The PDK used here is ASAP7 with modified .lib files: the timing, capacitance and power values were changed, while the .lef, .gds and wire RC files are unchanged. All results below are for the modified .lib, and differ from what the original PDK gives.

<file path="src/rtl/disp_pkg.sv">
`default_nettype none
`timescale 1ns/1ps
// ============================================================================
// Module      : disp_pkg
// Description : Shared definitions for the display_scanner slice. Holds the
//               conversion FSM encoding, the driver slot numbering, the
//               display range limits and the slot-to-digit helper.
// Revision    : 1.0 - initial release
// ============================================================================
package disp_pkg;

  // Conversion FSM encoding
  typedef enum logic [1:0] {
    ST_IDLE   = 2'd0,
    ST_SHIFT  = 2'd1,
    ST_COMMIT = 2'd2
  } state_t;

  // Driver slot numbering; the driver wiring is not in digit order
  localparam logic [1:0] SLOT_THOU = 2'd1;
  localparam logic [1:0] SLOT_HUND = 2'd0;
  localparam logic [1:0] SLOT_TENS = 2'd3;
  localparam logic [1:0] SLOT_ONES = 2'd2;

  // Largest displayable magnitudes
  localparam int unsigned MAX_POS = 9999;
  localparam int unsigned MAX_NEG = 99;

  // BCD shadow width: five digits cover any 16-bit magnitude
  localparam int BCD_W = 20;

  // Pick the BCD digit a given slot shows; digits packed {thou,hund,tens,ones}
  function automatic logic [3:0] slot_digit(input logic [15:0] digits,
                                            input logic [1:0]  slot);
    logic [3:0] d;
    case (slot)
      SLOT_THOU: d = digits[15:12];
      SLOT_HUND: d = digits[11:8];
      SLOT_TENS: d = digits[7:4];
      default:   d = digits[3:0];
    endcase
    return d;
  endfunction

endpackage : disp_pkg
`default_nettype wire

</file>
<file path="src/rtl/bin2bcd_seq.sv">
`default_nettype none
`timescale 1ns/1ps
// ============================================================================
// Module      : bin2bcd_seq
// Description : Sequential double-dabble converter. A start pulse loads the
//               binary operand; W add-3-then-shift iterations follow, one per
//               clock. o_done is high during the cycle whose edge performs the
//               final iteration, so o_bcd is complete on the following cycle.
// Ports       : clk, rst      - clock, asynchronous active-high reset
//               i_start       - load i_bin and begin conversion
//               i_bin[W]      - unsigned binary operand
//               o_done        - final iteration happens at the next edge
//               o_bcd[BCD_W]  - BCD shadow register
// Revision    : 1.0 - initial release
// ============================================================================
module bin2bcd_seq #(
  parameter int W     = 16,
  parameter int BCD_W = 20
) (
  input  logic             clk,
  input  logic             rst,
  input  logic             i_start,
  input  logic [W-1:0]     i_bin,
  output logic             o_done,
  output logic [BCD_W-1:0] o_bcd
);

  localparam int              CNT_W  = $clog2(W + 1);
  localparam logic [CNT_W-1:0] c_last = CNT_W'(W - 1);

  logic [W-1:0]     r_bin;
  logic [BCD_W-1:0] r_bcd;
  logic [CNT_W-1:0] r_cnt;
  logic             r_run;
  logic [BCD_W-1:0] w_adj;
  logic             w_last;

  // Add 3 to every digit >= 5 ahead of the shift
  always_comb begin
    w_adj = r_bcd;
    for (int k = 0; k < BCD_W / 4; k++) begin
      if (r_bcd[4*k +: 4] >= 4'd5) begin
        w_adj[4*k +: 4] = r_bcd[4*k +: 4] + 4'd3;
      end
    end
  end

  assign w_last = r_run && (r_cnt == c_last);

  always_ff @(posedge clk or posedge rst) begin
    if (rst) begin
      r_bin <= '0;
      r_bcd <= '0;
      r_cnt <= '0;
      r_run <= 1'b0;
    end else if (i_start) begin
      r_bin <= i_bin;
      r_bcd <= '0;
      r_cnt <= '0;
      r_run <= 1'b1;
    end else if (r_run) begin
      r_bcd <= {w_adj[BCD_W-2:0], r_bin[W-1]};
      r_bin <= {r_bin[W-2:0], 1'b0};
      r_cnt <= r_cnt + 1'b1;
      if (w_last) begin
        r_run <= 1'b0;
      end
    end
  end

  assign o_done = w_last;
  assign o_bcd  = r_bcd;

endmodule : bin2bcd_seq
`default_nettype wire

</file>
<file path="src/rtl/display_scanner.sv">
`default_nettype none
`timescale 1ns/1ps
// ============================================================================
// Module      : display_scanner
// Description : Front end for the seven-segment driver. Accepts a signed
//               result, converts its magnitude to BCD sequentially, commits
//               it to a display register and scans the four digit slots at
//               REFRESH_DIV cycles per slot.
// Config      : DISP_SAT_EN - when defined, out-of-range values are clamped
//               to 9999 / -99 before conversion; otherwise the low digits of
//               the magnitude are shown. ovf is reported in both builds.
// Ports       : clk, rst       - clock, asynchronous active-high reset
//               load           - request (accepted only while busy=0)
//               result[W]      - two's complement value to display
//               op_sel[3]      - operator code captured with result
//               busy           - conversion in progress
//               ovf            - last accepted value was out of range
//               a[2], x[4]     - slot index and its BCD digit
//               isNeg, sel[3]  - committed sign and operator
// Revision    : 1.0 - initial release
// ============================================================================
module display_scanner
  import disp_pkg::*;
#(
  parameter int W           = 16,
  parameter int REFRESH_DIV = 100000
) (
  input  logic         clk,
  input  logic         rst,
  input  logic         load,
  input  logic [W-1:0] result,
  input  logic [2:0]   op_sel,
  output logic         busy,
  output logic         ovf,
  output logic [1:0]   a,
  output logic [3:0]   x,
  output logic         isNeg,
  output logic [2:0]   sel
);

  localparam int               PRE_W      = $clog2(REFRESH_DIV);
  localparam logic [PRE_W-1:0] c_pre_last = PRE_W'(REFRESH_DIV - 1);

  state_t           r_state;
  logic             r_neg_p;
  logic [2:0]       r_sel_p;
  logic             r_clamp_p;
  logic [15:0]      r_digits;
  logic             r_isNeg;
  logic [2:0]       r_sel;
  logic             r_ovf;
  logic [PRE_W-1:0] r_pre;
  logic [1:0]       r_a;
  logic [3:0]       r_x;

  logic             w_accept;
  logic             w_neg;
  logic [W-1:0]     w_mag;
  logic [W-1:0]     w_conv;
  logic             w_clamp;
  logic             w_done;
  logic [BCD_W-1:0] w_bcd;
  logic             w_range_ovf;
  logic [15:0]      w_digits_next;
  logic             w_wrap;
  logic [1:0]       w_a_next;

  assign w_accept = (r_state == ST_IDLE) && load;
  assign w_neg    = result[W-1];
  // Negating the most negative value wraps to itself, which read as
  // unsigned is exactly its magnitude
  assign w_mag    = w_neg ? (~result + 1'b1) : result;

`ifdef DISP_SAT_EN
  logic w_over;
  assign w_over  = w_neg ? (32'(w_mag) > MAX_NEG) : (32'(w_mag) > MAX_POS);
  assign w_clamp = w_over;
  assign w_conv  = w_over ? (w_neg ? W'(MAX_NEG) : W'(MAX_POS)) : w_mag;
`else
  assign w_clamp = 1'b0;
  assign w_conv  = w_mag;
`endif

  bin2bcd_seq #(
    .W     (W),
    .BCD_W (BCD_W)
  ) u_bin2bcd (
    .clk     (clk),
    .rst     (rst),
    .i_start (w_accept),
    .i_bin   (w_conv),
    .o_done  (w_done),
    .o_bcd   (w_bcd)
  );

  // Range check on the converted digits; a clamped value is already in
  // range, so its overflow is carried by the capture-time flag instead
  assign w_range_ovf = r_neg_p ? (|w_bcd[BCD_W-1:8]) : (|w_bcd[BCD_W-1:16]);

  always_ff @(posedge clk or posedge rst) begin
    if (rst) begin
      r_state   <= ST_IDLE;
      r_neg_p   <= 1'b0;
      r_sel_p   <= '0;
      r_clamp_p <= 1'b0;
      r_digits  <= '0;
      r_isNeg   <= 1'b0;
      r_sel     <= '0;
      r_ovf     <= 1'b0;
    end else begin
      case (r_state)
        ST_IDLE: begin
          if (load) begin
            // Zero has a clear sign bit, so it is always positive
            r_neg_p   <= w_neg;
            r_sel_p   <= op_sel;
            r_clamp_p <= w_clamp;
            r_state   <= ST_SHIFT;
          end
        end
        ST_SHIFT: begin
          if (w_done) begin
            r_state <= ST_COMMIT;
          end
        end
        ST_COMMIT: begin
          r_digits <= w_digits_next;
          r_isNeg  <= r_neg_p;
          r_sel    <= r_sel_p;
          r_ovf    <= r_clamp_p | w_range_ovf;
          r_state  <= ST_IDLE;
        end
        default: r_state <= ST_IDLE;
      endcase
    end
  end

  // Digits the display register will hold after this edge. Negative values
  // blank the upper two slots, which the driver uses for the minus sign.
  always_comb begin
    w_digits_next = r_digits;
    if (r_state == ST_COMMIT) begin
      w_digits_next = r_neg_p ? {8'h00, w_bcd[7:0]} : w_bcd[15:0];
    end
  end

  assign w_wrap   = (r_pre == c_pre_last);
  assign w_a_next = w_wrap ? (r_a + 2'd1) : r_a;

  // x is looked up from next-state slot and next-state display so that a
  // commit landing on a slot change never shows a stale digit
  always_ff @(posedge clk or posedge rst) begin
    if (rst) begin
      r_pre <= '0;
      r_a   <= '0;
      r_x   <= '0;
    end else begin
      r_pre <= w_wrap ? '0 : (r_pre + 1'b1);
      r_a   <= w_a_next;
      r_x   <= slot_digit(w_digits_next, w_a_next);
    end
  end

  assign busy  = (r_state != ST_IDLE);
  assign ovf   = r_ovf;
  assign a     = r_a;
  assign x     = r_x;
  assign isNeg = r_isNeg;
  assign sel   = r_sel;

endmodule : display_scanner
`default_nettype wire

</file>
<file path="config.mk">
export PLATFORM = asap7
export DESIGN_NAME = display_scanner
export DESIGN_NICKNAME = d
export VERILOG_FILES = /design/src/rtl/disp_pkg.sv /design/src/rtl/bin2bcd_seq.sv /design/src/rtl/display_scanner.sv
export SDC_FILE = /design/constraint.sdc
export NUM_CORES = 1
export LEC_CHECK = 0
export ABC_AREA = 1
export BUFFER_PORTS_ARGS = -buffer_cell BUFx2_ASAP7_75t_R
export CORE_ASPECT_RATIO = 0.8
export CORE_UTILIZATION = 45
export CORNER = TC
export CTS_CLUSTER_SIZE = 20
export DETAILED_ROUTE_END_ITERATION = 12
export HOLD_SLACK_MARGIN = 3.0
export PLACE_DENSITY_LB_ADDON = 0.1
export SYNTH_ARGS = -nofsm -noshare
export SYNTH_HDL_FRONTEND = slang
export SYNTH_SLANG_ARGS = --single-unit
export TC_NLDM_LIB_FILES = /design/modified/asap7sc7p5t_AO_RVT_TT_nldm_211120.lib /design/modified/asap7sc7p5t_INVBUF_RVT_TT_nldm_220122.lib /design/modified/asap7sc7p5t_OA_RVT_TT_nldm_211120.lib /design/modified/asap7sc7p5t_SIMPLE_RVT_TT_nldm_211120.lib /design/modified/asap7sc7p5t_SEQ_RVT_TT_nldm_220123.lib
export TNS_END_PERCENT = 10
</file>
<file path="constraint.sdc">
# times in ps, capacitances in fF
create_clock -name clk -period 270 [get_ports clk]
set_input_delay 54 -clock clk [delete_from_list [all_inputs] [get_ports clk]]
set_output_delay 54 -clock clk [all_outputs]
set_load 2 [all_outputs]
</file>
<file path="asap7_excerpts/config.mk">
# Excerpt of asap7/config.mk
# A value set with ?= is a default, which the design's own settings replace.
export DONT_USE_CELLS          = *x1p*_ASAP7* *xp*_ASAP7*
export DONT_USE_CELLS          += SDF* ICG*
export IO_PLACER_H             ?= M4
export IO_PLACER_V             ?= M5
export PLACE_DENSITY ?= 0.60
export MIN_ROUTING_LAYER       ?= M2
export MIN_CLK_ROUTING_LAYER   ?= M4
export MAX_ROUTING_LAYER       ?= M7
</file>
<file path="asap7_excerpts/tech.lef">
# Excerpt of asap7/lef/asap7_tech_1x_201209.lef
LAYER M1
  TYPE ROUTING ;
  DIRECTION VERTICAL ;
  PITCH 0.036 ;
  WIDTH 0.018 ;
END M1
LAYER M2
  TYPE ROUTING ;
  DIRECTION HORIZONTAL ;
  WIDTH 0.018 ;
  PITCH 0.045 0.036 ;
END M2
LAYER M3
  TYPE ROUTING ;
  DIRECTION VERTICAL ;
  PITCH 0.036 ;
  WIDTH 0.018 ;
END M3
LAYER M4
  TYPE ROUTING ;
  DIRECTION HORIZONTAL ;
  PITCH 0.048 ;
  WIDTH 0.024 ;
END M4
LAYER M5
  TYPE ROUTING ;
  DIRECTION VERTICAL ;
  PITCH 0.048 ;
  WIDTH 0.024 ;
END M5
LAYER M6
  TYPE ROUTING ;
  DIRECTION HORIZONTAL ;
  PITCH 0.064 ;
  WIDTH 0.032 ;
END M6
LAYER M7
  TYPE ROUTING ;
  DIRECTION VERTICAL ;
  PITCH 0.064 ;
  WIDTH 0.032 ;
  TYPE ROUTING ;
  DIRECTION VERTICAL ;
END M7
# Excerpt of asap7/lef/asap7sc7p5t_28_R_1x_220121a.lef
SITE asap7sc7p5t
  CLASS CORE ;
  SIZE 0.054 BY 0.270 ;
END asap7sc7p5t
</file>
<file path="asap7_excerpts/setRC.tcl">
# Excerpt of asap7/setRC.tcl
# kohm/um and fF/um, for estimates until the routed wires are extracted.
set_layer_rc -layer M2 -resistance 4.62311E-02 -capacitance 1.84542E-01
set_layer_rc -layer M3 -resistance 3.63251E-02 -capacitance 1.53955E-01
set_layer_rc -layer M4 -resistance 2.03083E-02 -capacitance 1.89434E-01
set_layer_rc -layer M5 -resistance 1.93005E-02 -capacitance 1.71593E-01
set_layer_rc -layer M6 -resistance 1.18619E-02 -capacitance 1.76146E-01
set_layer_rc -layer M7 -resistance 1.25311E-02 -capacitance 1.47030E-01
set_wire_rc -signal -resistance 3.23151E-02 -capacitance 1.73323E-01
set_wire_rc -clock -resistance 5.13971E-02 -capacitance 1.44549E-01
</file>
<file path="asap7_excerpts/modified/cells.lib">
/* modified .lib (not the original values) */
/* Excerpt of the modified library that the flow read. Cells: for some kinds of gate, the type with
   the most instances after synthesis of the first run. Some cells of the worst setup path after
   layout of the first run are included. Delay tables are given for some arcs of that path, cut to
   the rows and columns near its slews and loads. Where several tables fit an arc's edges, the
   slowest sets its delay; tables that set no delay on this path are left out. The other tables are
   samples, cut to their first index points. Units and nominal conditions, the same in each file,
   are given once. Other cells, attributes and tables are omitted. */
/* /design/modified/asap7sc7p5t_AO_RVT_TT_nldm_211120.lib (modified) */
library (asap7sc7p5t_AO_RVT_TT_nldm_211120) {
  delay_model : table_lookup;
  capacitive_load_unit (1,ff);
  leakage_power_unit : "1pW";
  time_unit : "1ps";
  voltage_unit : "1V";
  nom_voltage : 0.7;
  lu_table_template (delay_template_7x7_x1) {
    variable_1 : input_net_transition;
    variable_2 : total_output_net_capacitance;
  }
  cell (AO21x1_ASAP7_75t_R) {
    area : 0.08748;
    leakage_power () {
      value : 44.8932;
    }
    pin (Y) {
      direction : output;
      function : "(A1 * A2) + (B)";
    }
    pin (A1) {
      direction : input;
      capacitance : 0.483742;
    }
    pin (A2) {
      direction : input;
      capacitance : 0.495917;
    }
    pin (B) {
      direction : input;
      capacitance : 0.496541;
    }
  }
  cell (AOI21x1_ASAP7_75t_R) {
    area : 0.11664;
    pin (Y) {
      direction : output;
      function : "(!A1 * !B) + (!A2 * !B)";
      timing () {
        related_pin : "A1";
        timing_sense : negative_unate;
        timing_type : combinational;
        cell_rise (delay_template_7x7_x1) {
          index_1 ("5, 10, 20, 40");
          index_2 ("0.36, 0.72");
          values ( \
            "6.74367, 8.00482", \
            "7.77303, 9.02221", \
            "9.30889, 10.8127", \
            "11.5, 13.3394" \
          );
        }
      }
    }
    pin (A1) {
      direction : input;
      capacitance : 0.967892;
    }
    pin (A2) {
      direction : input;
      capacitance : 0.838061;
    }
    pin (B) {
      direction : input;
      capacitance : 0.986902;
    }
  }
}
/* /design/modified/asap7sc7p5t_INVBUF_RVT_TT_nldm_220122.lib (modified) */
library (asap7sc7p5t_INVBUF_RVT_TT_nldm_211120) {
  lu_table_template (delay_template_7x7_x1) {
    variable_1 : input_net_transition;
    variable_2 : total_output_net_capacitance;
  }
  power_lut_template (power_template_7x7_x1) {
    variable_1 : input_transition_time;
    variable_2 : total_output_net_capacitance;
  }
  cell (BUFx2_ASAP7_75t_R) {
    area : 0.0729;
    leakage_power () {
      value : 55.9347;
    }
    pin (Y) {
      direction : output;
      function : "A";
    }
    pin (A) {
      direction : input;
      capacitance : 0.475508;
    }
  }
  cell (BUFx4f_ASAP7_75t_R) {
    area : 0.11664;
    pin (Y) {
      direction : output;
      function : "A";
      timing () {
        related_pin : "A";
        timing_sense : positive_unate;
        timing_type : combinational;
        cell_rise (delay_template_7x7_x1) {
          index_1 ("10, 20, 40");
          index_2 ("2.88, 5.76");
          values ( \
            "17.415, 20.608", \
            "20.5887, 23.7431", \
            "25.4921, 28.7455" \
          );
        }
      }
    }
    pin (A) {
      direction : input;
      capacitance : 0.893729;
    }
  }
  cell (INVx1_ASAP7_75t_R) {
    area : 0.04374;
    leakage_power () {
      value : 37.8575;
    }
    pin (Y) {
      direction : output;
      function : "!A";
      timing () {
        related_pin : "A";
        timing_sense : negative_unate;
        timing_type : combinational;
        cell_rise (delay_template_7x7_x1) {
          index_1 ("5, 10");
          index_2 ("0.72, 1.44, 2.88");
          values ( \
            "5.80201, 8.26665, 13.0834", \
            "7.30746, 9.75736, 14.5428" \
          );
        }
      }
      internal_power () {
        related_pin : "A";
        rise_power (power_template_7x7_x1) {
          index_1 ("5, 10, 20");
          index_2 ("0.72, 1.44");
          values ( \
            "0.144675, 0.148461", \
            "0.138322, 0.141893", \
            "0.136094, 0.138352" \
          );
        }
      }
    }
    pin (A) {
      direction : input;
      capacitance : 0.582732;
    }
  }
}
/* /design/modified/asap7sc7p5t_OA_RVT_TT_nldm_211120.lib (modified) */
library (asap7sc7p5t_OA_RVT_TT_nldm_211120) {
  lu_table_template (delay_template_7x7_x1) {
    variable_1 : input_net_transition;
    variable_2 : total_output_net_capacitance;
  }
  cell (OAI21x1_ASAP7_75t_R) {
    area : 0.11664;
    leakage_power () {
      value : 89.6544;
    }
    pin (Y) {
      direction : output;
      function : "(!A1 * !A2) + (!B)";
      timing () {
        related_pin : "B";
        timing_sense : negative_unate;
        timing_type : combinational;
        when : "(!A1 * A2)";
        cell_fall (delay_template_7x7_x1) {
          index_1 ("5, 10, 20, 40");
          index_2 ("0.72, 1.44");
          values ( \
            "7.73379, 9.77121", \
            "9.22649, 11.1695", \
            "11.6729, 14.1059", \
            "15.0198, 18.2769" \
          );
        }
      }
    }
    pin (A1) {
      direction : input;
      capacitance : 1.09015;
    }
    pin (A2) {
      direction : input;
      capacitance : 0.933447;
    }
    pin (B) {
      direction : input;
      capacitance : 1.22568;
    }
  }
}
/* /design/modified/asap7sc7p5t_SIMPLE_RVT_TT_nldm_211120.lib (modified) */
library (asap7sc7p5t_SIMPLE_RVT_TT_nldm_211120) {
  lu_table_template (delay_template_7x7_x1) {
    variable_1 : input_net_transition;
    variable_2 : total_output_net_capacitance;
  }
  power_lut_template (power_template_7x7_x1) {
    variable_1 : input_transition_time;
    variable_2 : total_output_net_capacitance;
  }
  cell (AND3x1_ASAP7_75t_R) {
    area : 0.08748;
    leakage_power () {
      value : 67.5092;
    }
    pin (Y) {
      direction : output;
      function : "(A * B * C)";
      timing () {
        related_pin : "A";
        timing_sense : positive_unate;
        timing_type : combinational;
        cell_rise (delay_template_7x7_x1) {
          index_1 ("5, 10");
          index_2 ("0.72, 1.44");
          values ( \
            "19.4938, 22.8602", \
            "20.6471, 24.0555" \
          );
        }
      }
    }
    pin (A) {
      direction : input;
      capacitance : 0.648731;
    }
    pin (B) {
      direction : input;
      capacitance : 0.608317;
    }
    pin (C) {
      direction : input;
      capacitance : 0.607519;
    }
  }
  cell (NAND2x1_ASAP7_75t_R) {
    area : 0.08748;
    leakage_power () {
      value : 43.793;
    }
    pin (Y) {
      direction : output;
      function : "(!A) + (!B)";
    }
    pin (A) {
      direction : input;
      capacitance : 1.0892;
    }
    pin (B) {
      direction : input;
      capacitance : 1.08936;
    }
  }
  cell (NAND2x2_ASAP7_75t_R) {
    area : 0.1458;
    pin (Y) {
      direction : output;
      function : "(!A) + (!B)";
      timing () {
        related_pin : "B";
        timing_sense : negative_unate;
        timing_type : combinational;
        cell_rise (delay_template_7x7_x1) {
          index_1 ("10, 20, 40");
          index_2 ("2.88, 5.76");
          values ( \
            "11.6108, 16.7235", \
            "14.7198, 19.8372", \
            "19.7024, 26.1714" \
          );
        }
      }
    }
    pin (A) {
      direction : input;
      capacitance : 2.11425;
    }
    pin (B) {
      direction : input;
      capacitance : 2.24347;
    }
  }
  cell (NOR2x1_ASAP7_75t_R) {
    area : 0.08748;
    leakage_power () {
      value : 64.8296;
    }
    pin (Y) {
      direction : output;
      function : "(!A * !B)";
      internal_power () {
        related_pin : "B";
        rise_power (power_template_7x7_x1) {
          index_1 ("5, 10");
          index_2 ("0.72, 1.44");
          values ( \
            "0.205273, 0.209296", \
            "0.198765, 0.204955" \
          );
        }
      }
    }
    pin (A) {
      direction : input;
      capacitance : 0.941278;
    }
    pin (B) {
      direction : input;
      capacitance : 0.956149;
    }
  }
  cell (NOR2x2_ASAP7_75t_R) {
    area : 0.1458;
    pin (Y) {
      direction : output;
      function : "(!A * !B)";
      timing () {
        related_pin : "A";
        timing_sense : negative_unate;
        timing_type : combinational;
        cell_fall (delay_template_7x7_x1) {
          index_1 ("20, 40, 80");
          index_2 ("1.44, 2.88, 5.76, 11.52");
          values ( \
            "11.9561, 14.4549, 18.7136, 27.0304", \
            "15.8866, 19.2811, 24.6345, 33.2565", \
            "21.3699, 25.7515, 33.2075, 44.7033" \
          );
        }
      }
    }
    pin (A) {
      direction : input;
      capacitance : 1.81494;
    }
    pin (B) {
      direction : input;
      capacitance : 1.92778;
    }
  }
  cell (OR3x1_ASAP7_75t_R) {
    area : 0.08748;
    leakage_power () {
      value : 61.2476;
    }
    pin (Y) {
      direction : output;
      function : "(A) + (B) + (C)";
      timing () {
        related_pin : "A";
        timing_sense : positive_unate;
        timing_type : combinational;
        cell_rise (delay_template_7x7_x1) {
          index_1 ("5, 10");
          index_2 ("0.72, 1.44");
          values ( \
            "10.7768, 13.2556", \
            "12.1341, 14.6083" \
          );
        }
      }
    }
    pin (A) {
      direction : input;
      capacitance : 0.514613;
    }
    pin (B) {
      direction : input;
      capacitance : 0.481164;
    }
    pin (C) {
      direction : input;
      capacitance : 0.481413;
    }
  }
  cell (TIEHIx1_ASAP7_75t_R) {
    area : 0.04374;
    leakage_power () {
      value : 0.719003;
    }
    pin (H) {
      direction : output;
      function : "1";
    }
  }
  cell (XOR2x2_ASAP7_75t_R) {
    area : 0.16038;
    leakage_power () {
      value : 107.683;
    }
    pin (Y) {
      direction : output;
      function : "(A * !B) + (!A * B)";
      timing () {
        related_pin : "B";
        timing_sense : negative_unate;
        timing_type : combinational;
        when : "A";
        cell_rise (delay_template_7x7_x1) {
          index_1 ("20, 40");
          index_2 ("5.76, 11.52, 23.04");
          values ( \
            "42.7544, 53.3128, 73.7841", \
            "48.0392, 58.5748, 79.0319" \
          );
        }
      }
    }
    pin (A) {
      direction : input;
      capacitance : 0.976087;
    }
    pin (B) {
      direction : input;
      capacitance : 1.03035;
    }
  }
}
/* /design/modified/asap7sc7p5t_SEQ_RVT_TT_nldm_220123.lib (modified) */
library (asap7sc7p5t_SEQ_RVT_TT_nldm_220123) {
  lu_table_template (delay_template_7x7) {
    variable_1 : input_net_transition;
    variable_2 : total_output_net_capacitance;
  }
  power_lut_template (passive_power_template_7x1) {
    variable_1 : input_transition_time;
  }
  cell (DFFASRHQNx1_ASAP7_75t_R) {
    area : 0.37908;
    leakage_power () {
      value : 115.422;
    }
    pin (QN) {
      direction : output;
      function : "IQN";
      timing () {
        related_pin : "CLK";
        timing_sense : non_unate;
        timing_type : rising_edge;
        cell_rise (delay_template_7x7) {
          index_1 ("20, 40");
          index_2 ("1.44, 2.88");
          values ( \
            "60.3369, 68.692", \
            "65.7889, 74.1546" \
          );
        }
      }
    }
    pin (CLK) {
      direction : input;
      capacitance : 0.430496;
      internal_power () {
        when : "(!D * !RESETN * !SETN * !QN)";
        rise_power (passive_power_template_7x1) {
          index_1 ("5, 10");
          values ( \
            "0.205601, 0.203363" \
          );
        }
      }
    }
    pin (D) {
      direction : input;
      capacitance : 0.522361;
    }
    pin (RESETN) {
      direction : input;
      capacitance : 0.688005;
    }
    pin (SETN) {
      direction : input;
      capacitance : 1.00389;
    }
    ff (IQN,IQNN) {
      clear : "!SETN";
      clocked_on : "CLK";
      next_state : "!D";
      preset : "!RESETN";
    }
  }
}
</file>
(results with the modified .lib)
**Word level (Yosys, flattened, before mapping)**

Index checks and enable logic that the tools add are counted.

- Register bits: 92
- Input port bits: 22
- Output and inout bits: 12
- Word-level logic and storage cells: 71

- Add/sub/neg operators: 9
- Magnitude comparators: 5
- Equality and inequality tests: 8
- Multiplexer cells: 24
- Bitwise operators: 1
- Reductions and logical operators: 10

Operators with widths:

| operator | count |
|---|---|
| two-way mux 16 bit | 5 |
| two-way mux 20 bit | 2 |
| >= comparator 4 x 3 -> 1 bit, second input constant | 5 |
| adder 17 x 1 -> 17 bit, second input constant | 1 |
| equality test 17 bit, second input constant | 1 |
| two-way mux 17 bit | 1 |
| adder 16 x 1 -> 16 bit, second input constant | 1 |
| adder 4 x 2 -> 4 bit, second input constant | 4 |
| two-way mux 4 bit | 4 |
| NOT 16 bit | 1 |
| case mux 4 bit (3 select lines) | 1 |
| OR reduction 12 bit | 1 |
| two-way mux 5 bit | 2 |
| two-way mux 2 bit | 3 |
| adder 5 x 1 -> 5 bit, second input constant | 1 |
| equality test 5 x 4 -> 1 bit, second input constant | 1 |
| equality test 2 x 1 -> 1 bit, second input constant | 2 |
| equality test 2 bit, second input constant | 2 |
| zero test 2 bit | 2 |
| two-way mux 1 bit | 4 |
| case mux 2 bit (2 select lines) | 1 |
| AND reduction 2 bit | 2 |
| nonzero test 2 bit | 2 |
| OR reduction 4 bit | 1 |
| other kinds (6) | 7 |

**Longest topological paths before layout**

Gate-level depths: netlist of the first run.

- Word-level depth: 5
- Gate-level depth with buffers: 11
- Gate-level depth less buffers: 11

**Cells and area by module**

From an unflattened synthesis of the first run, not the netlist that was laid out.

- Cells, all modules: 601
- Area, all modules: 84.447 µm²

By module, submodules not included:

| module | times used | cells each | area each (µm²) | sequential area each (µm²) |
|---|---|---|---|---|
| display_scanner | 1 | 340 | 47.239 | 18.954 |
| bin2bcd_seq | 1 | 261 | 37.208 | 15.921 |

**Worst setup path after synthesis of the first run**

OpenSTA, ideal clock, no wires.

- Kind: reg-to-reg
- From: register r_pre[9]
- To: register r_x[3], in the netlist x[3]
- Arrival time: 242.5 ps
- Slack: 5.0 ps
- Cell stages (with the launch flop): 10
- Period minus slack after synthesis: 265.0 ps
- Cells stage by stage: DFFASRHQNx1 -> NOR2x2 -> NAND2x2 -> NOR2x2 -> NAND2x2 -> NOR2x2 -> XOR2x2 -> NOR2x2 -> NAND2x2 -> NAND3x2

- Cells in the longest elaborated chain, start to end: 4

RTL lines:

| element | line | source |
|---|---|---|
| from (decl) | display_scanner.sv:52 | `logic [PRE_W-1:0] r_pre;` |
| from (signal assigned) | display_scanner.sv:158 | `r_pre <= w_wrap ? '0 : (r_pre + 1'b1);` |
| equality test 17 bit * | display_scanner.sv:147 | `assign w_wrap = (r_pre == c_pre_last);` |
| two-way mux 2 bit * | display_scanner.sv:148 | `assign w_a_next = w_wrap ? (r_a + 2'd1) : r_a;` |
| equality test 2 bit, or another cell as far along | disp_pkg.sv:36 | `case (slot)` |
| case mux 4 bit (3 select lines) * | disp_pkg.sv:36 |  |
| to (signal assigned) | display_scanner.sv:160 | `r_x <= slot_digit(w_digits_next, w_a_next);` |
| to (decl) | display_scanner.sv:54 | `logic [3:0] r_x;` |

Mark *: on every way between the ends. The rest lies on a longest branch, timed or not.
A chain may end at the register's enable or synchronous reset.

**Worst setup path in the final report of the first run**

- From: register r_pre[1]
- To: register r_x[2], in the netlist x[2]

Same word-level chain as after synthesis.

**Cells and area after synthesis of the first run, for the excerpt's cell types**

Cells by type:

| library cell | count | total area (µm²) |
|---|---|---|
| INVx1 | 114 | 4.986 |
| DFFASRHQNx1 | 92 | 34.875 |
| NOR2x1 | 58 | 5.074 |
| AO21x1 | 43 | 3.762 |
| BUFx2 | 34 | 2.479 |
| AOI21x1 | 26 | 3.033 |
| NAND2x1 | 25 | 2.187 |
| XOR2x2 | 22 | 3.528 |
| AND3x1 | 17 | 1.487 |
| OAI21x1 | 16 | 1.866 |
| OR3x1 | 10 | 0.875 |
| NOR2x2 | 6 | 0.875 |
| NAND2x2 | 5 | 0.729 |
| TIEHIx1 | 1 | 0.044 |
| types not in the excerpt (20) | 93 | 10.993 |
| total | 562 | 76.793 |

**Worst setup path after layout of the first run, arc by arc**

With extracted wires. A load is pins plus wire; the timer also models wire resistance, so a delay can differ from the table's value at that load.

- Kind: reg-to-reg
- Launch clock arrival: 61.0 ps

Arcs:

| library cell | pins | transitions | wire delay to the input (ps) | input slew (ps) | fanout | load capacitance (fF) | cell delay (ps) |
|---|---|---|---|---|---|---|---|
| DFFASRHQNx1 | CLK to QN | rise to rise | 0.0 | 23.9 | 2 | 2.45 | 67.2 |
| NOR2x2 | A to Y | rise to fall | 0.2 | 35.1 | 3 | 3.69 | 19.4 |
| NAND2x2 | B to Y | fall to rise | 0.3 | 20.6 | 5 | 5.25 | 18.9 |
| NOR2x2 | A to Y | rise to fall | 0.5 | 27.3 | 1 | 2.27 | 14.9 |
| NAND2x2 | A to Y | fall to rise | 0.3 | 15.0 | 3 | 4.51 | 17.3 |
| NOR2x2 | B to Y | rise to fall | 0.6 | 24.1 | 2 | 2.23 | 12.6 |
| XOR2x2 | B to Y | fall to rise | 0.1 | 22.8 | 5 | 7.26 | 45.8 |
| BUFx4f | A to Y | rise to rise | 0.9 | 34.7 | 3 | 3.98 | 25.3 |
| OAI21x1 | B to Y | rise to fall | 0.3 | 13.2 | 1 | 1.09 | 11.1 |
| AOI21x1 | A1 to Y | fall to rise | 0.1 | 13.5 | 1 | 0.70 | 9.5 |

- Arrival time: 306.6 ps
- Data required time: 315.8 ps
- Slack: 9.2 ps

(results with the modified .lib)
==> impl_metrics.yaml, run 1 <==
run_status:
  status: "complete, no violations"
clocking:
  clk_pin_slew_worst_paths_ps: 24
  cts_tree: "done"
  clock-sinks: 92
  root_buffer: "BUFx4"
  clkLatencyLatePin_ps: 64
  numCtsBuffers: 9
  clockBufferDepth: 2
  htreeDepth: 3
power:
  p_leak_nw: 29.9
  peakVddDrop_v: 0.00580
  power_mw: 1.29
  power_density_nw_per_um2: 14700
place:
  numPortBuffers: 33
  dp_cells: 758
  dpl_worst_slack_ps: 1.44
  place_area_um2: 85.3
  gp_congestion: 0.541
  post-dp-hpwl_um: 940
route:
  drt_wl_total_mm: 1.24
  drt_iter0_markers: 113
  vias: 4864
  dr.pass1.iters: 3
  wl_per_cell_um: 1.58
  wl_m2_um: 510
  avgViaCountPerCell: 6.20
  ant_nets: 0
  wl_m3_um: 607
  wl_m4_um: 85
  drc_errors: 0
worst_setup_path:
  startpoint: "r_pre[1]"
  critPathCaptureType: "flip-flop"
  worst-path-max-fanout: 5
  worstRegToRegCells: 9
  cp.arrival_ps: 307
  crit_chain: "NOR2x2 > NAND2x2 > NOR2x2 > NAND2x2 > NOR2x2 > XOR2x2 > BUFx4f > OAI21x1 > AOI21x1"
  slowest_stage: "DFFASRHQNx1"
  worstReg2RegEnd: "x[2]"
  reg2reg_slack_ps: 9
  cp-start-kind: "flip-flop"
  critPathMaxStageDelay_ps: 67
  required_ps: 316
  rr_startpoint: "r_pre[1]"
  crit_type: "reg -> reg"
  crit_top_cell: "NOR2x2"
logic_synthesis:
  synth_area_leaders: "DFFASRHQNx1, NOR2x1, INVx1"
  synth_area_leader_cell: "DFFASRHQNx1"
  synth_common_cells: "INVx1, DFFASRHQNx1, NOR2x1"
  synth_top_flop_cell: "DFFASRHQNx1"
  netlist_instances: 562
  synth_top_area_frac: 0.454
  netlist_area_um2: 76.8
  yosysUniqueCellTypes: 34
  synth_area_per_cell_um2: 0.137
  yosys_warnings: 1
  synthArstFlopShare: 1.00
  ys_ff_latch: 92
  yosysSeqAreaShare: 0.454
  yosysMostFrequentCell: "INVx1"
floorplanning:
  rows: 42
  die_area_um2: 227
  start_util: 0.466
  dieHeight_um: 13.7
  core-area_um2: 165
  fp.dieW_um: 16.6
  ioPinCount: 34
hold_path:
  hold_depth: 4
  min-delay-path-class: "in -> reg"
  min_from: "result[13]"
  whs_endpoint: "u_bin2bcd.r_bin[13]"
cells_and_area:
  regArea_um2: 34.9
  final_cells: 784
  area_delta_synth_final_pct: 14.1
  drive_gt1_frac: 0.220
  nets: 717
  num_antenna_cells: 0
  multi_input_area_um2: 33.8
  final_cell_area_um2: 87.6
  fin_util: 0.532
  nFillCells: 913
timing:
  postLayoutSetupSlackWorst_ps: 9.19
  relSlewSlack: 0.734
  setup_viol: 0
  fin_setup_tns_ps: 0
  finalCritPeriodShare: 0.966
  slew_viol_final: 0
  max_freq_mhz: 3830
  hold_viol: 0
  tightest_slew_ps: 85.0
  whs_ps: 10.1
  finClkSkew_ps: 5.02
  min_period_ps: 261
global_route:
  grt_overflow: 0
  grt_pass1_vias: 4690
  grt_pass1_wl_mm: 2.11
  grt_max_degree: 32
  grt_usage: 0.0702
run:
  max_cap_viol_count: 0
==> worst max path at each step <==
stage                     slack [ps]  cells past startpoint    to
after detailed placement           1                      9  x[2]
after floorplan                    5                      9  x[3]
after global routing           -0.02                      9  x[2]
after global placement             6                      9  x[2]
after CTS                          1                      9  x[2]
final                              9                      9  x[2]
==> cells by family after synthesis <==
kind of cell              count (synthesis)  synth area share
buffers and inverters                   156             0.106
and+or+nand+nor                         151             0.189
AOI/OAI and AO/OA                       138             0.201
DFF                                      92             0.454
xor gates and xnor gates                 24            0.0501
other                                     1          0.000570
==> state kept, by name, indices dropped and copies added, names as in the netlist, 3 cells and up <==
register / count
r_digits: 16
r_pre: 17
r_sel_p: 3
sel: 3
u_bin2bcd.o_bcd: 20
u_bin2bcd.r_bin: 16
u_bin2bcd.r_cnt: 5
x: 4
==> critical path, delay by kind of cell (launching register included) <==
| family | cells | cell delay [ps] |
|---|---|---|
| xor+xnor | 1 | 46 |
| compound gates | 2 | 21 |
| buf+inv | 1 | 25 |
| flops | 1 | 67 |
| simple gates | 5 | 83 |
==> power by group <==
| group | internal [mW] | leakage [nW] | switching [mW] | total [mW] |
|---|---|---|---|---|
| sequential | 0.393 | 5.79 | 0.0753 | 0.468 |
| combinational | 0.298 | 23.3 | 0.304 | 0.602 |
| clock | 0.0838 | 0.866 | 0.131 | 0.215 |
| total | 0.774 | 29.9 | 0.511 | 1.29 |
==> layout make-up <==
| cell class | instances | area share |
|---|---|---|
| clock buffer | 10 | 0.0113 |
| clock inverter | 6 | 0.00549 |
| inverter | 119 | 0.0607 |
| multi-input combinational | 313 | 0.385 |
| sequential | 92 | 0.398 |
| tap | 84 | 0.0279 |
| tie | 92 | 0.0459 |
| timing repair buffer | 68 | 0.0654 |
==> routing by layer <==
layer,vias to the layer above,part of all wire,GRT usage
M7,-,0,0
M4,34,0.069,0.0259
M3,189,0.49,0.137
M2,2693,0.41,0.165
M6,0,0,0
M5,0,0.025,0.0163
M1,1948,-,-
==> cell usage in the layout (no fill, tap or decap), types with 6 or more instances in the layout <==
cell type | synthesis | routed
NOR2x1 | 58 | 58
BUFx3 | 2 | 25
NAND2x1 | 25 | 25
BUFx2 | 34 | 38
AO22x1 | 27 | 27
AOI21x1 | 26 | 26
AND3x1 | 17 | 17
INVx2 | 4 | 6
DFFASRHQNx1 | 92 | 92
OA21x2 | 9 | 9
XOR2x2 | 22 | 22
AO21x1 | 43 | 43
NOR2x2 | 6 | 6
BUFx4 | 0 | 9
OAI21x1 | 16 | 16
AND2x2 | 16 | 16
OR3x1 | 10 | 10
INVx1 | 114 | 113
TIEHIx1 | 1 | 92
AO32x1 | 9 | 9
==> repair_timing <==
item                                    in CTS  in global routing
gates resized for setup                      0                  1
endpoints found under the hold margin        3                  9
endpoints found under the setup margin       3                  3
pin swaps                                    0                  3
hold buffers                                 3                  1
setup buffers                                1                  5
(Power assumes the default switching activity.)
==> inputs of run 2 (changes only) <==
ABC_CLOCK_PERIOD_IN_PS = 270   (was default)
CELL_PAD_IN_SITES_DETAIL_PLACEMENT = 1   (was default)
CELL_PAD_IN_SITES_GLOBAL_PLACEMENT = 2   (was default)
CORE_UTILIZATION = 38   (was 45)
(results with the modified .lib)
==> run 2 against run 1 <==
Effect of this change: register-to-register slack about the same; first-iteration DRC count decreased by 36%; via count increased by 1.3%; setup slack improved by 0.40 ps; critical path depth unchanged; die area increased by 16%; routed wire length increased by 12%; sequential share of layout area decreased by 0.48 points; largest cell class unchanged; largest power group unchanged; highest routed layer unchanged.
==> impl_metrics.yaml, run 2 (synthesis gave the netlist of run 1 again) <==
timing:
  slew_viol_final: 0
  tightest_slew_ps: 102
  min_period_ps: 260
  hold_viol: 0
  finalCritPeriodShare: 0.964
  finClkSkew_ps: 4.78
  max_freq_mhz: 3840
  relSlewSlack: 0.683
  whs_ps: 6.99
  setup_viol: 0
  rsz0062_at_grt: "true"
worst_setup_path:
  worst-path-max-fanout: 5
  required_ps: 316
  critPathCaptureType: "flip-flop"
  worstRegToRegCells: 9
  cp.arrival_ps: 306
  cp-start-kind: "flip-flop"
  crit_type: "reg -> reg"
route:
  wl_per_cell_um: 1.74
  ant_nets: 0
  avgViaCountPerCell: 6.21
  drt_iter0_markers: 72
  drc_errors: 0
  vias: 4928
  drt_wl_total_mm: 1.38
  dr.pass1.iters: 3
clocking:
  numCtsBuffers: 9
  clockBufferDepth: 2
  clkLatencyLatePin_ps: 64
  cts_tree: "done"
  htreeDepth: 3
  clk_pin_slew_worst_paths_ps: 29
  clock-sinks: 92
  root_buffer: "BUFx4"
global_route:
  grt_overflow: 0
  grt_usage: 0.0676
  grt_pass1_wl_mm: 2.31
  grt_max_degree: 39
  grt_pass1_vias: 4888
floorplanning:
  fp.dieW_um: 17.9
  die_area_um2: 263
  ioPinCount: 34
  rows: 46
  dieHeight_um: 14.7
  core-area_um2: 197
  start_util: 0.391
cells_and_area:
  nets: 719
  layout_commonest_cell: "INVx1"
  drive_gt1_frac: 0.224
  area_delta_synth_final_pct: 15.5
  num_antenna_cells: 0
  largest_reg_flops: 20
  layout_common_cells: "INVx1, DFFASRHQNx1, TIEHIx1"
place:
  gp_congestion: 0.534
  numPortBuffers: 33
  post-dp-hpwl_mm: 1.06
power:
  power_density_nw_per_um2: 15000
  p_leak_nw: 30.4
  peakVddDrop_v: 0.00507
  power_mw: 1.33
hold_path:
  min-delay-path-class: "in -> async"
run:
  max_cap_viol_count: 0
run_status:
  status: "complete, no violations"
-- run 2: routing by layer --
metal	wire length, um	GRT usage	vias up
M1	-	-	1953
M2	600	0.156	2807
M3	694	0.139	130
M4	51	0.0176	38
M5	32	0.0165	0
M6	0	0	0
M7	0	0	-
-- run 2: final timing paths --
kind	start	endpoint	slack, ps
setup / recovery	r_pre[1]	x[3]	10
hold / removal	rst	r_pre[1]	7
setup reg to reg	r_pre[1]	x[3]	10
hold reg to reg	r_digits[14]	r_digits[14]	53
max in group asynchronous	rst	sel[2]	180
min in group clk	result[13]	u_bin2bcd.r_bin[13]	7
-- run 2: area by class of cell --
class	count	area (um^2)
Tap cell	92	2.68
Fill cell	1290	108
Inverter	119	5.32
Multi-Input combinational cell	313	33.8
Timing Repair Buffer	70	5.88
Clock inverter	7	1.24
Tie cell	92	4.02
Sequential cell	92	34.9
Clock buffer	9	0.919
-- run 2: what timing repair did --
| item | CTS | global route |
|---|---|---|
| gates cloned | 0 | 0 |
| endpoints found under the hold margin | 3 | 1 |
| hold buffers | 3 | 1 |
| gates resized for setup | 0 | 1 |
| endpoints found under the setup margin | 3 | 5 |
| setup buffers | 3 | 4 |
| pin swaps | 1 | 6 |
-- run 2: power breakdown --
group / switching, mW / leakage [nW] / internal, mW
clock: 0.156 / 1.23 / 0.0916
sequential: 0.0781 / 5.79 / 0.392
combinational: 0.309 / 23.4 / 0.300
-- run 2: through the flow --
stage | util | cell area, um^2 | TNS (ps) | setup WS, ps | std cells
global placement | 0.436 | 85.6 | 0 | 5.05 | 767
global route | 0.451 | 88.7 | -0.633 | -0.633 | 794
finish | 0.451 | 88.7 | 0 | 9.59 | 794
floorplan | - | 80.8 | 0 | 5.02 | 653
CTS | 0.449 | 88.3 | 0 | 1.33 | 789
detailed placement | 0.436 | 85.6 | -0.974 | -0.974 | 767
-- run 2: critical path: stages, from the launching register on --
cell and delay, ps:
DFFASRHQNx1 68, NOR2x2 21, NAND2x2 21, NOR2x2 15, NAND2x2 14, NOR2x2 11
XOR2x2 41, BUFx3 21, NAND3x1 13, NAND3x2 14
==> inputs of run 3 (changes only) <==
ABC_AREA = 0   (was 1)
CORE_MARGIN = 1   (was default)
CORE_UTILIZATION = 39   (was 38)
PLACE_DENSITY = 0.84   (was default)
PLACE_DENSITY_LB_ADDON = default   (was 0.1)
(results with the modified .lib)
==> run 3 against run 2 <==
Effect of this change: design area fell by 0.41%; synthesized cell count fell by 7.7%; sequential share of layout area rose by 0.16 points; critical path depth fell by 6; cell count fell by 5.4%; die area fell by 2.4%; via count rose by 6.1%; worst hold slack improved by 4.5 ps; critical path type is now reg -> out; largest power group unchanged.
==> impl_metrics.yaml, run 3 <==
route:
  drc_errors: 0
  avgViaCountPerCell: 6.97
  wl_per_cell_um: 2.02
  drt_iter0_markers: 112
  ant_nets: 0
  vias: 5231
  drt_wl_total_mm: 1.52
  dr.pass1.iters: 2
worst_setup_path:
  critPathMaxStageDelay_ps: 69
  path_delay_family: "flip-flops"
  crit_buf_inv: 2
  cp-start-kind: "flip-flop"
  crit_chain: "BUFx6f > NAND2x1 > BUFx2"
  required_ps: 216
  worstReg2RegEnd: "x[0]"
  critPathCaptureType: "primary output"
  reg2reg_slack_ps: 18
  crit_cells: 3
  worst-path-max-fanout: 18
  rr_startpoint: "r_pre[0]"
  slowest_stage: "DFFASRHQNx1"
  worstRegToRegCells: 6
  cp.arrival_ps: 201
  crit_type: "reg -> out"
floorplanning:
  core-area_um2: 194
  start_util: 0.396
  ioPinCount: 34
  rows: 46
  dieHeight_um: 14.5
  fp.dieW_um: 17.7
  die_area_um2: 257
hold_path:
  whs_endpoint: "u_bin2bcd.r_bin[15]"
  min_from: "result[14]"
  hold_depth: 3
  min-delay-path-class: "in -> reg"
timing:
  slew_viol_final: 0
  tightest_slew_ps: 132
  min_period_ps: 255
  finalCritPeriodShare: 0.946
  whs_ps: 11.5
  finClkSkew_ps: 4.56
  setup_viol: 0
  max_freq_mhz: 3910
  hold_viol: 0
  rsz0062_at_grt: "false"
  relSlewSlack: 0.587
clocking:
  cts_tree: "done"
  clkLatencyLatePin_ps: 64
  clockBufferDepth: 2
  clk_pin_slew_worst_paths_ps: 28
  htreeDepth: 3
  clock-sinks: 92
  numCtsBuffers: 9
  root_buffer: "BUFx4"
cells_and_area:
  nets: 676
  area_delta_synth_final_pct: 15.2
  num_antenna_cells: 0
  drive_gt1_frac: 0.326
  largest_reg_flops: 20
  fin_util: 0.456
  layout_common_cells: "DFFASRHQNx1, TIEHIx1, NAND2x1"
  final_cell_area_um2: 88.4
  nFillCells: 1223
logic_synthesis:
  synth_top_area_frac: 0.455
  yosysMostFrequentCell: "DFFASRHQNx1"
  synth_area_leaders: "DFFASRHQNx1, NAND2x1, AO21x1"
  yosysSeqAreaShare: 0.455
  synth_top_flop_cell: "DFFASRHQNx1"
  yosys_warnings: 1
  synthArstFlopShare: 1.00
  netlist_instances: 519
  yosysUniqueCellTypes: 30
  synth_area_leader_cell: "DFFASRHQNx1"
  synth_area_per_cell_um2: 0.148
  ys_ff_latch: 92
  netlist_area_um2: 76.7
  synth_common_cells: "DFFASRHQNx1, NAND2x1, AO21x1"
place:
  place_area_um2: 86.2
  numPortBuffers: 33
  gp_congestion: 0.552
  post-dp-hpwl_mm: 1.13
power:
  p_leak_nw: 31.0
  peakVddDrop_v: 0.00476
  power_density_nw_per_um2: 16600
run_status:
  status: "complete, no violations"
global_route:
  grt_usage: 0.0742
  grt_overflow: 0
  grt_max_degree: 36
  grt_pass1_wl_mm: 2.49
  grt_pass1_vias: 5076
run:
  max_cap_viol_count: 0
run 3: logic make-up (layout without fill, tap and decap cells):
family,Yosys count,in the layout,share of synthesized area
other,1,92,0.000570
AOI/OAI and AO/OA,141,141,0.211
DFF,92,92,0.455
buffers and inverters,74,123,0.0555
xor gates and xnor gates,29,29,0.0606
and+or+nand+nor,182,182,0.218
run 3: layer usage:
layer,global-route usage,wire length (um),vias to the layer above,share of wire
M7,0,0,-,0
M6,0,0,0,0
M5,0.0183,29,0,0.019
M4,0.0196,103,33,0.068
M3,0.145,736,199,0.48
M2,0.178,650,3028,0.43
M1,-,-,1971,-
run 3: layout make-up:
type | instances | area [um^2] | share of cell area
well taps | 92 | 2.68 | 0.0304
clock buffers | 9 | 0.919 | 0.0104
flip-flops and latches | 92 | 34.9 | 0.395
inverters | 39 | 1.72 | 0.0195
multi-input cells | 352 | 37.5 | 0.425
repair buffers | 68 | 5.70 | 0.0645
tie cells | 92 | 4.02 | 0.0455
clock inverters | 7 | 0.919 | 0.0104
run 3: worst max-delay path by stage:
stage,to,start,slack [ps]
2_1_floorplan,r_pre[16],r_pre[0],-2
3_3_place_gp,u_bin2bcd.r_bin[11],result[3],18
3_5_place_dp,u_bin2bcd.r_bin[8],result[3],15
4_1_cts,busy,r_state[0],11
5_1_grt,busy,r_state[0],2
6_report,busy,r_state[0],15
run 3: metrics by stage:
stage / total power, mW / instances / worst slack [ps] / TNS [ps]
floorplan: 1.14 / 610 / -1.85 / -1.85
global placement: 1.22 / 731 / 18.1 / 0
detailed placement: 1.24 / 731 / 15.2 / 0
CTS: 1.47 / 747 / 10.9 / 0
global route: 1.53 / 751 / 1.60 / 0
finish: 1.47 / 751 / 14.6 / 0
run 3: what timing repair did:
| action | in CTS | in global routing |
|---|---|---|
| hold buffers | 0 | 4 |
| hold endpoints to repair | 0 | 4 |
| gates resized for setup | 0 | 0 |
| setup buffers | 0 | 0 |
run 3: power breakdown:
part	switching [mW]	total [mW]	internal [mW]
logic	0.318	0.697	0.379
registers	0.132	0.533	0.401
clock network	0.149	0.236	0.0869
run 3: worst min-delay path: stages:
cell and delay, ps:
BUFx2 14, OR5x1 17, OAI21x1 7
